===== src/rtl/ram_write_key_ctrl_pkg.sv =====
// Shared definitions for the RAM write-key path: width defaults,
// write FSM state encodings and the debounce length helper.
package ram_write_key_ctrl_pkg;

    localparam int ADDR_W_DEF = 5;
    localparam int DATA_W_DEF = 4;

    typedef enum logic [1:0] {
        IDLE = 2'd0,
        STRB = 2'd1,
        HOLD = 2'd2
    } wr_state_e;

    function automatic int db_cycles(input int clk_hz, input int ms);
        return clk_hz / 1000 * ms;
    endfunction

endpackage


===== src/rtl/ram_write_key_ctrl_key_debounce.sv =====
// Two-flop synchroniser plus stability counter for an active-low key.
// Emits the debounced level and registered 1-cycle press/release pulses.
module ram_write_key_ctrl_key_debounce #(
    parameter int DB_CYC = 4
) (
    input  logic clk,
    input  logic reset,
    input  logic key_n,
    output logic stable,
    output logic press,
    output logic rel
);

    localparam int CNT_W = (DB_CYC > 2) ? $clog2(DB_CYC) : 1;
    localparam logic [CNT_W-1:0] LAST = CNT_W'(DB_CYC - 1);

    logic             sync1_q, sync1_d;
    logic             sync2_q, sync2_d;
    logic             stable_q, stable_d;
    logic             prev_q, prev_d;
    logic             press_q, press_d;
    logic             rel_q, rel_d;
    logic [CNT_W-1:0] cnt_q, cnt_d;

    always_comb begin
        sync1_d  = key_n;
        sync2_d  = sync1_q;
        stable_d = stable_q;
        cnt_d    = cnt_q;
        if (sync2_q == stable_q) begin
            cnt_d = '0;
        end else if (cnt_q == LAST) begin
            stable_d = sync2_q;
            cnt_d    = '0;
        end else begin
            cnt_d = cnt_q + 1'b1;
        end
        // Edge pulses come one cycle after the level settles.
        prev_d  = stable_q;
        press_d = prev_q & ~stable_q;
        rel_d   = ~prev_q & stable_q;
    end

    always_ff @(posedge clk) begin
        if (reset) begin
            sync1_q  <= 1'b1;
            sync2_q  <= 1'b1;
            stable_q <= 1'b1;
            prev_q   <= 1'b1;
            press_q  <= 1'b0;
            rel_q    <= 1'b0;
            cnt_q    <= '0;
        end else begin
            sync1_q  <= sync1_d;
            sync2_q  <= sync2_d;
            stable_q <= stable_d;
            prev_q   <= prev_d;
            press_q  <= press_d;
            rel_q    <= rel_d;
            cnt_q    <= cnt_d;
        end
    end

    assign stable = stable_q;
    assign press  = press_q;
    assign rel    = rel_q;

endmodule


===== src/rtl/ram_write_key_ctrl.sv =====
// Pushbutton-driven RAM write stage: one captured write strobe per
// clean key press, blocked until the key release has been debounced.
module ram_write_key_ctrl
    import ram_write_key_ctrl_pkg::*;
#(
    parameter int CLK_HZ      = 50_000_000,
    parameter int DEBOUNCE_MS = 20,
    parameter int ADDR_W      = ADDR_W_DEF,
    parameter int DATA_W      = DATA_W_DEF
) (
    input  logic              CLOCK_50,
    input  logic              reset,
    input  logic              key_n,
    input  logic [ADDR_W-1:0] sw_addr,
    input  logic [DATA_W-1:0] sw_data,
    output logic              wr_en,
    output logic [ADDR_W-1:0] wr_addr,
    output logic [DATA_W-1:0] wr_data,
    output logic              busy,
    output logic [7:0]        write_count
);

    localparam int DB_CYC = db_cycles(CLK_HZ, DEBOUNCE_MS);

    logic key_stable;
    logic key_press;
    logic key_rel;

    ram_write_key_ctrl_key_debounce #(
        .DB_CYC (DB_CYC)
    ) u_db (
        .clk    (CLOCK_50),
        .reset  (reset),
        .key_n  (key_n),
        .stable (key_stable),
        .press  (key_press),
        .rel    (key_rel)
    );

    wr_state_e         state_q, state_d;
    logic              wr_en_q, wr_en_d;
    logic [ADDR_W-1:0] addr_q, addr_d;
    logic [DATA_W-1:0] data_q, data_d;
    logic              busy_q, busy_d;
    logic [7:0]        count_q, count_d;

    always_comb begin
        state_d = state_q;
        wr_en_d = 1'b0;
        addr_d  = addr_q;
        data_d  = data_q;
        busy_d  = busy_q;
        count_d = count_q;
        unique case (state_q)
            IDLE: begin
                if (key_press) begin
                    state_d = STRB;
                    addr_d  = sw_addr;
                    data_d  = sw_data;
                    wr_en_d = 1'b1;
                    busy_d  = 1'b1;
                    count_d = count_q + 8'd1;
                end
            end
            STRB: state_d = HOLD;
            HOLD: begin
                if (key_rel && key_stable) begin
                    state_d = IDLE;
                    busy_d  = 1'b0;
                end
            end
            default: begin
                state_d = IDLE;
                busy_d  = 1'b0;
            end
        endcase
    end

    always_ff @(posedge CLOCK_50) begin
        if (reset) begin
            state_q <= IDLE;
            wr_en_q <= 1'b0;
            addr_q  <= '0;
            data_q  <= '0;
            busy_q  <= 1'b0;
            count_q <= 8'd0;
        end else begin
            state_q <= state_d;
            wr_en_q <= wr_en_d;
            addr_q  <= addr_d;
            data_q  <= data_d;
            busy_q  <= busy_d;
            count_q <= count_d;
        end
    end

    assign wr_en       = wr_en_q;
    assign wr_addr     = addr_q;
    assign wr_data     = data_q;
    assign busy        = busy_q;
    assign write_count = count_q;

endmodule


===== config.mk =====
export PLATFORM = ihp-sg13g2
export DESIGN_NAME = ram_write_key_ctrl
export DESIGN_NICKNAME = d
export VERILOG_FILES = /design/src/rtl/ram_write_key_ctrl_pkg.sv /design/src/rtl/ram_write_key_ctrl_key_debounce.sv /design/src/rtl/ram_write_key_ctrl.sv
export SDC_FILE = /design/constraint.sdc
export NUM_CORES = 1
export LEC_CHECK = 0
export BUFFER_PORTS_ARGS = -buffer_cell sg13g2_buf_2
export CELL_PAD_IN_SITES_DETAIL_PLACEMENT = 0
export CELL_PAD_IN_SITES_GLOBAL_PLACEMENT = 1
export CORE_MARGIN = 30
export CORE_UTILIZATION = 40
export DETAILED_ROUTE_END_ITERATION = 12
export GPL_ROUTABILITY_DRIVEN = 0
export PLACE_DENSITY = 0.82
export SETUP_SLACK_MARGIN = 0.1
export SLEW_MARGIN = 25
export SYNTH_ARGS = -nofsm -noshare
export SYNTH_HDL_FRONTEND = slang
export SYNTH_HIERARCHICAL = 1
export SYNTH_SLANG_ARGS = --single-unit

===== constraint.sdc =====
create_clock -name CLOCK_50 -period 1.47 [get_ports CLOCK_50]
set_input_delay 0.294 -clock CLOCK_50 [delete_from_list [all_inputs] [get_ports CLOCK_50]]
set_output_delay 0.294 -clock CLOCK_50 [all_outputs]
set_load 0.1 [all_outputs]

After elaboration in Yosys (flattened, before gate mapping):

Cells that the tools add are included.

* flip-flop bits (word level): 47
* bits of input ports: 12
* output and inout bits: 19
* word-level logic and storage cells: 43

* add/subtract/negate cells: 2
* equality and inequality tests: 6
* mux-type cells: 7
* bitwise gates (word level): 7
* reductions and logical operators: 8

Operator list (count)
* 20-bit by 1-bit adder with 20-bit output (second input constant): 1
* 20-bit == test (second input constant): 1
* 8-bit by 1-bit adder with 8-bit output (second input constant): 1
* 2-bit case mux with 3 select lines: 1
* 2-bit AND reduction: 3
* 1-bit inverter: 5
* 2-bit 2-to-1 mux: 2
* 1-bit 2-to-1 mux: 3
* 1-bit case mux with 3 select lines: 1
* 3-bit AND reduction: 1
* 3-bit OR reduction: 1
* 1-bit AND: 2
* 2-bit by 1-bit == test with 1-bit output (second input constant): 1
* 2-bit == test (second input constant): 1
* 2-bit logical NOT: 1
* 2-bit by 1-bit inequality test with 1-bit output (second input constant): 1
* 2-bit inequality test (second input constant): 1
* 2-bit OR reduction: 1
* 1-bit == test: 1
* 1-bit logical AND: 1

Longest topological paths before layout:

Gate-level depths: netlist (run 1).

* depth in word-level cells: 3
* gate-level depth with buffers: 5
* mapped depth without buffers: 4

By module:

The synthesis (run 1) kept the hierarchy.

Modules (own cells, without submodules)
* ram_write_key_ctrl_key_debounce: times used 1, cells an instance 136, area each 2427.7 um2, sequential area each 1273.7 um2
* ram_write_key_ctrl: times used 1, cells an instance 97, area each 1700.1 um2, sequential area each 1028.8 um2

Least setup slack after synthesis (run 1):

No wires, ideal clock.

* kind: register to register
* start point: reg count_q[0] (netlist: write_count[0])
* end point: reg count_q[7] (netlist: write_count[7])
* setup time: 0.126 ns
* data arrival time: 1.107 ns
* data required time: 1.344 ns
* slack: 0.237 ns
* cell stages (with the launch flop): 5
* buffers on the path: 0
* period minus slack after synthesis: 1.233 ns
* path through: dfrbpq_1 > nand3_1 > or4_1 > or3_1 > a21oi_1

* cells in the longest elaborated chain, start to end: 1

RTL lines
* start, declared: RTL line ram_write_key_ctrl.sv:45 `logic [7:0] count_q, count_d;`
* start signal, assigned: RTL line ram_write_key_ctrl.sv:93 `count_q <= count_d;`
* 8-bit by 1-bit adder with 8-bit output: RTL line ram_write_key_ctrl.sv:62 `count_d = count_q + 8'd1;`

Every way passes these cells.
A chain may end at the register's enable or synchronous reset.

Worst setup path in the final report (run 1):

* start point: reg u_db.cnt_q[1]
* end point: reg u_db.cnt_q[3]

* cells in the longest elaborated chain, start to end: 2
* elaborated cells between the ends (all ways): 3
* classes of those cells: add/sub (1); eq/ne (1); reduce/logical (1)

RTL lines
* start, declared: RTL line ram_write_key_ctrl_key_debounce.sv:23 `logic [CNT_W-1:0] cnt_q, cnt_d;`
* start signal, assigned: RTL line ram_write_key_ctrl_key_debounce.sv:60 `cnt_q <= cnt_d;`
* parallel branches: the longest is 2 deep, another holds 20-bit by 1-bit adder with 20-bit output

Several ways; the timed one is not identified.

==> results.rst, run 1 <==
.. list-table::
   :header-rows: 1

   * - Metric
     - Value
   * - Result of the run
     - finished, final reports clean
   * - Reported leakage power
     - ~0.33 uW
   * - Hold bufs inserted after CTS
     - 0
   * - Count of nets left with antenna violations after detail routing
     - 0
   * - Slew Limit Fails
     - 0
   * - Crit path arrival time
     - roughly 1.3 ns
   * - Count of cells resized by post-cts repair
     - 0
   * - Total area of multi-input combinational cells
     - between 1500 and 2000 um^2
   * - Sum of routed wire segments on Metal2
     - slightly below 4000 um
   * - H-tree depth
     - 3
   * - Area of the core
     - roughly 10000 um^2
   * - Number of antenna violations at the first check in global routing
     - 0
   * - Hold violation total from the final report
     - 0
   * - Detailed-route wire length
     - around 6700 um
   * - Remaining max-slew budget at the tightest pin
     - 0.883
   * - Final worst clock skew
     - 0.00676 ns
   * - Worst Hold Class
     - input pin to flop
   * - Clock Pin Slew Worst Setup and Hold Paths
     - around 0.050 ns
   * - Net count of the finished layout
     - between 300 and 400
   * - Post-CTS Setup Bufs
     - 0
   * - Clock network latency to the later pin of the worst-skew pair
     - between 0.2 and 0.25 ns
   * - Relative contribution of sequential cells to total power
     - 0.760
   * - Clock tree from TritonCTS
     - built
   * - Drt pass-1 iters
     - 4
   * - Final worst path period share
     - 0.825
   * - Final instance count without filler cells
     - between 300 and 400
   * - Layout fillers
     - approximately 600
   * - Cell type group with the largest total delay on the critical path
     - simple AND/OR/NAND/NOR gates
   * - Total standard cell area after synthesis
     - about 4100 um^2
   * - Synth-to-Final Area Change
     - 17.6%
   * - First DRT Iteration DRCs
     - 62
   * - Remaining routing DRC violations
     - 0
   * - Post-synthesis share of cell area spent on and, or, nand and nor gates
     - 0.249
   * - Root buffer selected by CTS
     - sg13g2_buf_4
   * - Slowest stage delay, CP
     - 0.23 ns
   * - Placement row count
     - 26
   * - Count of vias placed by the detailed router
     - roughly 1700
   * - Crit-path max FO
     - 8
   * - Fraction of layout instances using a drive strength above 1
     - 0.138
   * - Die extent in y
     - 162 um
   * - Total overflow reported by the global router
     - 0
   * - Synthesized netlist cell count
     - 233
   * - TAP cells
     - 0
   * - Pin count of the biggest net entering global routing
     - 9
   * - Global-route wire length before repair
     - 10700 um
   * - Number of buffers inserted by port buffering
     - 30
   * - Slowest cell on the critical path
     - sg13g2_dfrbpq_1
   * - Final count of negative-setup-slack endpoints
     - 0
   * - Wire per inst
     - ~21 um
   * - Detail Route Metal4 WL
     - roughly 76 um
   * - Via count of the first global-routing pass
     - approximately 1800
   * - Library cells used by synthesis
     - 33
   * - Post-DP HPWL
     - approximately 5200 um
   * - Setup TNS Final
     - 0 ns
   * - Worst-Margin Slew
     - approximately 0.29 ns
   * - Die X
     - about 160 um
   * - Part of the Yosys area used for sequential elements
     - 0.558
   * - Placed cell count
     - 310
   * - Count of buffering cells on the critical path with inverters included
     - 1
   * - Relative contribution of the clock network to total power
     - 0.216
   * - Startpoint types
     - flop
   * - Clock buffer depth
     - 2
   * - Post-route total power
     - approximately 2300 uW
   * - Number of antenna cells inserted
     - 0
   * - Switching power summed over all nets
     - around 300 uW
   * - Sort of element at the end of the critical path
     - flop
   * - Vias/cell
     - roughly 5.4
   * - Crit Path Class
     - flop to flop
   * - Largest family of logic cells by synthesized area
     - simple AND/OR/NAND/NOR gates
   * - Required time of the worst setup path
     - between 1.5 and 2 ns
   * - Share of total power in combinational logic
     - 0.023
   * - Max Used Layer
     - Metal4
   * - Design internal power
     - 1960 uW
   * - Inserted Clock Buffers
     - 9
   * - Power density of the placed cells
     - approximately 470 nW/um^2
   * - Sequence of cells on the critical path
     - nand4_1 > nor2_1 > and3_2 > buf_1 > nor3_1
   * - Die area
     - between 20000 and 30000 um^2
   * - Maximum operating frequency
     - about 800 MHz
   * - Share of synthesized area spent on multiplexers
     - 0.00440
   * - Pins over their fanout limit
     - 0
   * - Gr usage total
     - 0.0364
   * - Total clock sinks
     - between 40 and 50
   * - Share of the synthesized area in compound gates (AO/OA/AOI/OAI)
     - 0.0782
   * - Maximum vdd ir drop
     - 5.47 mV
   * - Worst hold margin
     - between 0.2 and 0.25 ns
   * - Post-route minimum period
     - 1.21 ns
   * - Footprint of the flip-flops and latches
     - around 2300 um^2
   * - Total number of yosys warnings
     - 4
   * - Max-cap violations
     - 0
   * - Starting density of the core
     - 0.415
   * - Per-instance average area after synthesis
     - 17.7 um^2
   * - # IOs
     - 31
   * - Synthesized flop and latch total
     - between 40 and 50
   * - Switching part of the total power
     - 0.134
   * - Metal3 WL
     - around 2700 um
   * - RSZ-0062 raised after global routing
     - false
   * - XOR/XNOR Fraction of Synth Area
     - 0.0668
metal layers:
metal	vias to the layer above	GRT usage
Metal4	0	0
Metal3	20	0.0532
Metal2	722	0.0977
Metal5	-	0
Metal1	972	-
synthesized netlist by cell type:
cell type,n,area [um^2]
sg13g2_a21oi_1,15,136
sg13g2_nor3_1,16,145
sg13g2_a21o_1,1,12.7
sg13g2_nor2b_1,1,9.07
sg13g2_buf_1,7,50.8
sg13g2_inv_1,12,65.3
sg13g2_buf_8,1,23.6
sg13g2_tiehi,2,14.5
sg13g2_nand2_1,26,189
sg13g2_or4_1,2,29.0
sg13g2_and3_2,1,12.7
sg13g2_nand3_1,6,54.4
sg13g2_nand2b_1,4,36.3
sg13g2_xnor2_1,11,160
sg13g2_and2_1,5,45.4
sg13g2_and4_1,3,43.5
sg13g2_nand4_1,10,109
sg13g2_and3_1,1,12.7
sg13g2_nor4_2,1,21.8
sg13g2_nor4_1,4,43.5
sg13g2_a221oi_1,7,102
sg13g2_or2_1,6,54.4
sg13g2_dfrbpq_1,47,2300
sg13g2_xor2_1,8,116
sg13g2_or2_2,1,10.9
sg13g2_nor2_2,1,10.9
sg13g2_or3_1,2,25.4
sg13g2_nor2_1,15,109
sg13g2_buf_2,3,27.2
sg13g2_nand2b_2,1,14.5
sg13g2_mux2_1,1,18.1
sg13g2_nand3b_1,4,50.8
sg13g2_o21ai_1,8,72.6
power groups by stage:
| stage | clock network [uW] | registers [uW] | logic, uW |
|---|---|---|---|
| 4_1_cts | 514 | 1720 | 51.4 |
| 5_1_grt | 555 | 1720 | 59.4 |
| 3_3_place_gp | 0 | 1740 | 51.0 |
| 3_5_place_dp | 0 | 1740 | 51.3 |
| 6_report | 490 | 1720 | 52.5 |
| 2_1_floorplan | 0 | 1750 | 23.3 |
area by class of cell:
class	instances	area share
inverter	12	0.0135
multi-input combinational	161	0.339
clock buffer	9	0.0269
timing repair buffer	43	0.0755
tie	47	0.0703
clock inverter	1	0.00112
sequential	47	0.474
through the flow:
step,setup WS (ns),utilization,area (um^2)
floorplan,0.237,-,4450
global placement,0.309,0.474,4720
detailed placement,0.276,0.474,4720
CTS,0.259,0.488,4860
global route,0.148,0.488,4860
finish,0.257,0.488,4860
worst register-to-register path, stage by stage (launching register included):
cell and delay, ns:
sg13g2_dfrbpq_1 0.23, sg13g2_nand4_1 0.23, sg13g2_nor2_1 0.17, sg13g2_and3_2 0.21, sg13g2_buf_1 0.18, sg13g2_nor3_1 0.08
cells in the final DEF, fill, tap and decap left out, types with 8 or more instances in the layout:
| master | netlist | final |
|---|---|---|
| sg13g2_tiehi | 2 | 47 |
| sg13g2_nor3_1 | 16 | 16 |
| sg13g2_buf_4 | 0 | 9 |
| sg13g2_nor2_1 | 15 | 15 |
| sg13g2_buf_2 | 3 | 30 |
| sg13g2_o21ai_1 | 8 | 8 |
| sg13g2_xnor2_1 | 11 | 11 |
| sg13g2_xor2_1 | 8 | 8 |
| sg13g2_a21oi_1 | 15 | 15 |
| sg13g2_nand4_1 | 10 | 10 |
| sg13g2_nand2_1 | 26 | 26 |
| sg13g2_inv_1 | 12 | 13 |
| sg13g2_dfrbpq_1 | 47 | 47 |
| sg13g2_buf_1 | 7 | 13 |
cells by family (layout without fill, tap and decap cells):
group / count (synthesis) / after routing
simple gates: 110 / 110
other cells: 2 / 47
mux: 1 / 1
buf+inv: 23 / 65
flops: 47 / 47
xor+xnor: 19 / 19
compound gates: 31 / 31
worst paths after layout:
kind            startpoint             to  slack, ns  cells after the start
min reg2reg    u_db/prev_q       u_db/rel       0.25                      1
max          u_db/cnt_q[1]  u_db/cnt_q[3]       0.26                      5
max reg2reg  u_db/cnt_q[1]  u_db/cnt_q[3]       0.26                      5
min             sw_addr[2]     wr_addr[2]       0.23                      3
registers in the layout (all words and copies together) (netlist names):
name and count:
busy 1, u_db/press 1, u_db/cnt_q 20, wr_en 1
u_db/rel 1, u_db/prev_q 1, u_db/stable 1, write_count 8
wr_data 4, u_db/sync2_q 1, u_db/sync1_q 1, wr_addr 5
state_q 2
(Power assumes the default switching activity.)
==> run 2: changes to the inputs <==
==> constraint.sdc (replaced) <==
create_clock -name CLOCK_50 -period 1.2 [get_ports CLOCK_50]
set_input_delay 0.24 -clock CLOCK_50 [delete_from_list [all_inputs] [get_ports CLOCK_50]]
set_output_delay 0.24 -clock CLOCK_50 [all_outputs]
set_load 0.1 [all_outputs]
==> run 2 against run 1 <==
Final area is 4.8% higher. Global-route usage is 0.15 points higher. Worst setup slack worse by 0.13 ns. Clock-buffer cell count is 6 higher. Register-to-register slack worse by 0.13 ns. Power is 26% higher. Routed wire length is 5.4% higher. First-iteration DRC count is 4.8% higher. Cell count is 6.3% higher. Fmax is 13% higher. Flip-flop and latch count stayed put. Clock skew is 0.0032 ns lower. Critical path type unchanged. Critical endpoint is now u_db/cnt_q[18]. Largest cell class unchanged. Highest routed layer unchanged.
==> results.rst, run 2 (synthesized netlist as in run 1, its figures left out) <==
.. list-table::
   :header-rows: 1

   * - Metric
     - Value
   * - Switching power summed over all nets
     - 402 uW (+33%)
   * - Die extent in y
     - 162 um (unchanged)
   * - Clock tree from TritonCTS
     - built
   * - Post-route total power
     - 2860 uW (+26%)
   * - Post-route minimum period
     - 1.07 ns (-0.142 ns)
   * - Count of nets left with antenna violations after detail routing
     - 0 (unchanged)
   * - Footprint of the flip-flops and latches
     - 2320 um^2 (+0.79%)
   * - Net count of the finished layout
     - 347 (+4.2%)
   * - Post-DP HPWL
     - 5250 um (+0.30%)
   * - Slew Limit Fails
     - 0 (unchanged)
   * - Final count of negative-setup-slack endpoints
     - 0 (unchanged)
   * - Total clock sinks
     - 47 (unchanged)
   * - RSZ-0062 raised after global routing
     - true
   * - Placed cell count
     - 317 (+2.3%)
   * - Maximum vdd ir drop
     - 7.05 mV (+29%)
   * - Total area of multi-input combinational cells
     - 1670 um^2 (+1.9%)
   * - Hold violation total from the final report
     - 0 (unchanged)
   * - Detailed-route wire length
     - 7040 um (+5.4%)
   * - Clock Pin Slew Worst Setup and Hold Paths
     - 0.05 ns (about the same)
   * - Vias/cell
     - 5.26 (-1.8%)
   * - Startpoint types
     - flop
   * - Final worst clock skew
     - 0.00353 ns (-0.00324 ns)
   * - Die area
     - 26100 um^2 (unchanged)
   * - Clock network latency to the later pin of the worst-skew pair
     - 0.23 ns (about the same)
   * - Sequence of cells on the critical path
     - nand3_1 > buf_4 > or4_1 > buf_8 > o21ai_1 > a221oi_1
   * - Via count of the first global-routing pass
     - 1836 (+4.1%)
   * - Global routing Metal2 resource utilization
     - 0.101 (+0.00293)
   * - Relative contribution of the clock network to total power
     - 0.240 (+0.024)
   * - Top library cells by usage in the layout, fill and taps aside
     - 47 x sg13g2_tiehi, 37 x sg13g2_dfrbpq_1, 35 x sg13g2_buf_2
   * - Final worst path period share
     - 0.892 (+0.0670)
   * - Hold bufs inserted after CTS
     - 0 (unchanged)
   * - TAP cells
     - 0 (unchanged)
   * - Reported leakage power
     - 0.318 uW (-3.5%)
   * - Inserted Clock Buffers
     - 9 (unchanged)
   * - Crit-path max FO
     - 4 (-4)
   * - Relative contribution of sequential cells to total power
     - 0.737 (-0.023)
   * - Required time of the worst setup path
     - 1.30 ns (-0.28 ns)
   * - Area of the core
     - 9950 um^2 (unchanged)
   * - Crit Path Class
     - flop to flop
   * - Max FFs per register
     - 20 (unchanged)
   * - Pins over their fanout limit
     - 0 (unchanged)
   * - Switching part of the total power
     - 0.140 (+0.00668)
   * - Drt pass-1 iters
     - 4 (unchanged)
   * - Crit path arrival time
     - 1.17 ns (-0.15 ns)
   * - Design internal power
     - 2460 uW (+25%)
   * - Share of total power in combinational logic
     - 0.023 (about the same)
   * - First DRT Iteration DRCs
     - 65 (+4.8%)
   * - Global-route wire length before repair
     - 11200 um (+4.8%)
   * - Layout fillers
     - 598 (-1.6%)
   * - Max-cap violations
     - 0 (unchanged)
   * - Pin count of the biggest net entering global routing
     - 9 (unchanged)
   * - Register with the most flip-flops
     - u_db/cnt_q
   * - Count of vias placed by the detailed router
     - 1788 (+4.3%)
   * - Result of the run
     - finished, final reports clean
   * - H-tree depth
     - 3 (unchanged)
   * - Reg2Reg Setup Slack
     - 0.13 ns (-0.13 ns)
   * - Root buffer selected by CTS
     - sg13g2_buf_4
   * - Gr usage total
     - 0.0380 (+0.00155)
   * - Most common cell after layout, fill and taps aside
     - sg13g2_tiehi
   * - Global routing Metal3 resource utilization
     - 0.0564 (+0.00321)
   * - Number of antenna violations at the first check in global routing
     - 0 (unchanged)
   * - Number of antenna cells inserted
     - 0 (unchanged)
   * - Sort of element at the end of the critical path
     - flop
   * - # IOs
     - 31 (unchanged)
   * - Fraction of layout instances using a drive strength above 1
     - 0.194 (+0.0566)
   * - Clock buffer depth
     - 2 (unchanged)
   * - Total overflow reported by the global router
     - 0 (unchanged)
   * - Wire per inst
     - 20.7 um (-0.79%)
   * - Slowest stage delay, CP
     - 0.23 ns (about the same)
   * - Worst-Margin Slew
     - 0.241 ns (-0.0530 ns)
   * - Final instance count without filler cells
     - 340 (+6.3%)
   * - Maximum operating frequency
     - 934 MHz (+13%)
   * - Die X
     - 162 um (unchanged)
   * - Remaining max-slew budget at the tightest pin
     - 0.904 (+0.0212)
   * - Starting density of the core
     - 0.415 (unchanged)
   * - Number of buffers inserted by port buffering
     - 30 (unchanged)
   * - GRT busiest layer
     - Metal2
   * - Power density of the placed cells
     - 562 nW/um^2 (+21%)
   * - Synth-to-Final Area Change
     - 23.3%
   * - Placement row count
     - 26 (unchanged)
   * - Routing usage on Metal4
     - 0 (unchanged)
   * - Worst Hold Class
     - input pin to flop
   * - Remaining routing DRC violations
     - 0 (unchanged)
   * - Slowest cell on the critical path
     - sg13g2_dfrbpq_1
## run 2: path summary, 6_finish.rpt
kind	from	end	cells after the start
worst max-delay path	u_db/cnt_q[9]	u_db/cnt_q[18]	6
worst min-delay path	sw_data[0]	wr_data[0]	3
worst max register to register	u_db/cnt_q[9]	u_db/cnt_q[18]	6
worst min register to register	u_db/prev_q	u_db/rel	1
## run 2: area by class of cell
cell class	instances	share of cell area
Tie cell	47	0.0670
Clock inverter	1	0.00107
Clock buffer	15	0.0342
Inverter	12	0.0128
Sequential cell	47	0.456
Timing Repair Buffer	57	0.0998
Multi-Input combinational cell	161	0.329
## run 2: timing repair
| item | CTS | global route |
|---|---|---|
| setup buffers | 2 | 5 |
| setup endpoints to repair | 15 | 18 |
| pin swaps | 2 | 12 |
| gates resized for setup | 3 | 11 |
## run 2: power groups by stage
stage                     sequential, uW  clock, uW  combinational, uW
after floorplan                     2150          0               28.5
after global placement              2140          0               63.2
after detailed placement            2140          0               63.8
after CTS                           2110        711               64.1
after global routing                2100        774               73.0
final                               2110        687               65.6
## run 2: stage by stage
stage	hold WS [ns]	cell area, um^2	TNS, ns	setup slack [ns]	utilization
5_1_grt	0.145	5090	0	0.0429	0.511
3_3_place_gp	0.238	4780	0	0.0661	0.480
3_5_place_dp	0.243	4780	-0.0119	-0.0119	0.480
2_1_floorplan	0.232	4460	0	0.115	-
6_report	0.173	5090	0	0.129	0.511
4_1_cts	0.158	5000	0	0.0977	0.502
## run 2: metal layers
metal / wire [um] / up-vias
Metal5: 0 / -
Metal3: 2790 / 10
Metal2: 4220 / 773
Metal4: 19 / 0
Metal1: - / 1005
## run 2: worst max-delay path: cells and delay by family, from the launching register on
family	cells	cell delay [ns]
buf+inv	2	0.19
compound gates	2	0.19
flops	1	0.23
simple gates	2	0.33
==> run 3: changes to the inputs <==
--- a/config.mk
+++ b/config.mk
@@ -9,10 +9,10 @@
 export CELL_PAD_IN_SITES_DETAIL_PLACEMENT = 0
 export CELL_PAD_IN_SITES_GLOBAL_PLACEMENT = 1
 export CORE_MARGIN = 30
-export CORE_UTILIZATION = 40
+export CORE_UTILIZATION = 30
 export DETAILED_ROUTE_END_ITERATION = 12
 export GPL_ROUTABILITY_DRIVEN = 0
-export PLACE_DENSITY = 0.82
+export PLACE_DENSITY = 0.67
 export SETUP_SLACK_MARGIN = 0.1
 export SLEW_MARGIN = 25
 export SYNTH_ARGS = -nofsm -noshare
==> run 3 against run 2 <==
Critical path type unchanged. Register-to-register slack better by 0.02 ns. Combinational power hardly changed. Clock power is 1% lower. Via count is 0.62% lower. Routed wire length is 3.7% higher.
==> results.rst, run 3 (synthesized netlist as in run 1, its figures left out) <==
.. list-table::
   :header-rows: 1

   * - Metric
     - Value
   * - Result of the run
     - finished, final reports clean
   * - Reg-to-reg critical path startpoint
     - u_db/cnt_q[10]
   * - Gr usage total
     - 0.0316 (-0.00637)
   * - Final worst clock skew
     - 0.00635 ns (+0.00282 ns)
   * - Max-cap violations
     - 0 (unchanged)
   * - Detail Route Metal4 WL
     - 65 um (+240%)
   * - H-tree depth
     - 3 (unchanged)
   * - Remaining max-slew budget at the tightest pin
     - 0.905 (+0.00116)
   * - Final worst path period share
     - 0.875 (-0.0171)
   * - Hold Crit Start
     - key_n
   * - Crit-path max FO
     - 8 (+4)
   * - Setup TNS Final
     - 0 ns (unchanged)
   * - Clock network latency to the later pin of the worst-skew pair
     - 0.23 ns (about the same)
   * - Wire per inst
     - 21.2 um (+2.5%)
   * - Hold violation total from the final report
     - 0 (unchanged)
   * - Die extent in y
     - 177 um (+9.7%)
   * - First DRT Iteration DRCs
     - 59 (-9.2%)
   * - Post-Place Worst Slack
     - 0.0700 ns (+0.0820 ns)
   * - Critical path origin
     - u_db/cnt_q[10]
   * - Count of vias placed by the detailed router
     - 1777 (-0.62%)
   * - Starting density of the core
     - 0.312 (-0.103)
   * - Number of antenna violations at the first check in global routing
     - 0 (unchanged)
   * - Reported leakage power
     - 0.519 uW (+63%)
   * - Area of the core
     - 13200 um^2 (+33%)
   * - Maximum vdd ir drop
     - 6.25 mV (-11%)
   * - Slew Limit Fails
     - 0 (unchanged)
   * - Inserted Clock Buffers
     - 9 (unchanged)
   * - Hold bufs inserted after CTS
     - 0 (unchanged)
   * - Fraction of layout instances using a drive strength above 1
     - 0.206 (+0.0123)
   * - Post-route total power
     - 2850 uW (-0.23%)
   * - RSZ-0062 raised after global routing
     - true
   * - Crit path arrival time
     - 1.16 ns (about the same)
   * - Final count of negative-setup-slack endpoints
     - 0 (unchanged)
   * - Sort of element at the end of the critical path
     - flop
   * - Post-route minimum period
     - 1.05 ns (-0.0206 ns)
   * - Max Used Layer
     - Metal4
   * - Sum of routed wire segments on Metal2
     - 4200 um (-0.54%)
   * - Required time of the worst setup path
     - 1.31 ns (about the same)
   * - TAP cells
     - 0 (unchanged)
   * - Total clock sinks
     - 47 (unchanged)
   * - Total overflow reported by the global router
     - 0 (unchanged)
   * - Final instance count without filler cells
     - 344 (+1.2%)
   * - Pin count of the biggest net entering global routing
     - 9 (unchanged)
   * - Layout fillers
     - 868 (+45%)
   * - Pins over their fanout limit
     - 0 (unchanged)
   * - Worst-Margin Slew
     - 0.238 ns (-0.00291 ns)
   * - Synth-to-Final Area Change
     - 23.8%
   * - # IOs
     - 31 (unchanged)
   * - Maximum operating frequency
     - 952 MHz (+2.0%)
   * - Crit path setup slack, layout
     - 0.150 ns (+0.0206 ns)
   * - Worst Hold Class
     - input pin to flop
   * - Die area
     - 31400 um^2 (+20%)
   * - Root buffer selected by CTS
     - sg13g2_buf_4
   * - Power density of the placed cells
     - 558 nW/um^2 (-0.62%)
   * - Register with the most flip-flops
     - u_db/cnt_q
   * - Clock tree from TritonCTS
     - built
   * - Via count of the first global-routing pass
     - 1874 (+2.1%)
   * - Global-route wire length before repair
     - 11300 um (+1.0%)
   * - Clock Pin Slew Worst Setup and Hold Paths
     - 0.05 ns (about the same)
   * - Die X
     - 177 um (+9.7%)
   * - Detailed-route wire length
     - 7300 um (+3.7%)
   * - Drt pass-1 iters
     - 4 (unchanged)
   * - Vias/cell
     - 5.17 (-1.8%)
   * - Number of antenna cells inserted
     - 0 (unchanged)
   * - Metal3 WL
     - 3030 um (+8.6%)
   * - Share of the core filled with cells
     - 0.386 (-0.125)
   * - Max FFs per register
     - 20 (unchanged)
   * - Post-DP HPWL
     - 5400 um (+2.9%)
   * - Most common cell after layout, fill and taps aside
     - sg13g2_tiehi
   * - Count of nets left with antenna violations after detail routing
     - 0 (unchanged)
   * - Placed cell count
     - 317 (unchanged)
   * - Crit Path Class
     - flop to flop
   * - Top library cells by usage in the layout, fill and taps aside
     - 47 x sg13g2_tiehi, 33 x sg13g2_buf_1, 33 x sg13g2_buf_2
   * - Startpoint types
     - flop
   * - Number of buffers inserted by port buffering
     - 30 (unchanged)
   * - Net count of the finished layout
     - 352 (+1.4%)
   * - Clock buffer depth
     - 2 (unchanged)
   * - Remaining routing DRC violations
     - 0 (unchanged)
   * - Placement row count
     - 30 (+15%)
run 3: changes by cell type in the layout (fill, tap and decap cells not counted), moves of 2 or more:
cell / before / now
sg13g2_dfrbpq_2: 10 / 18
sg13g2_buf_1: 25 / 33
sg13g2_dfrbpq_1: 37 / 29
sg13g2_buf_2: 35 / 33
run 3: what timing repair did:
item,in CTS,in global routing
setup endpoints to repair,14,17
setup buffers,0,12
resized for setup,5,17
pin swaps,0,15
run 3: cell type report:
type | instances | area [um^2] | share of cell area
clock buffers | 14 | 167 | 0.0327
clock inverters | 1 | 5.44 | 0.00107
inverters | 12 | 65.3 | 0.0128
multi-input cells | 161 | 1680 | 0.328
flip-flops and latches | 47 | 2340 | 0.457
tie cells | 47 | 341 | 0.0668
repair buffers | 62 | 517 | 0.101
run 3: per-stage QoR:
stage	hold WS (ns)	instance area, um^2
2_1_floorplan	0.232	4460
3_3_place_gp	0.244	4780
3_5_place_dp	0.248	4780
4_1_cts	0.155	4980
5_1_grt	0.138	5110
6_report	0.171	5110
run 3: final timing paths:
| kind | to | slack (ns) | cells past startpoint |
|---|---|---|---|
| max | u_db/cnt_q[7] | 0.15 | 6 |
| min | u_db/sync1_q | 0.17 | 2 |
| max reg2reg | u_db/cnt_q[7] | 0.15 | 6 |
| min reg2reg | u_db/rel | 0.26 | 1 |
run 3: worst max-delay path, cell delays in order (launching register included):
cell             delay, ns
sg13g2_dfrbpq_2       0.20
sg13g2_buf_1          0.08
sg13g2_nand2b_1       0.11
sg13g2_nor4_2         0.15
sg13g2_and3_2         0.21
sg13g2_buf_4          0.13
sg13g2_nor3_1         0.05
run 3: power breakdown:
group	internal, uW	total, uW	switching [uW]
clock	325	679	353
sequential	2110	2110	2.59
combinational	18.7	65.6	46.9
total	2450	2850	403
run 3: layer usage:
layer	track usage	vias to the layer above
Metal4	0	0
Metal3	0.0494	8
Metal2	0.0803	756
Metal1	-	1013
Metal5	0	-
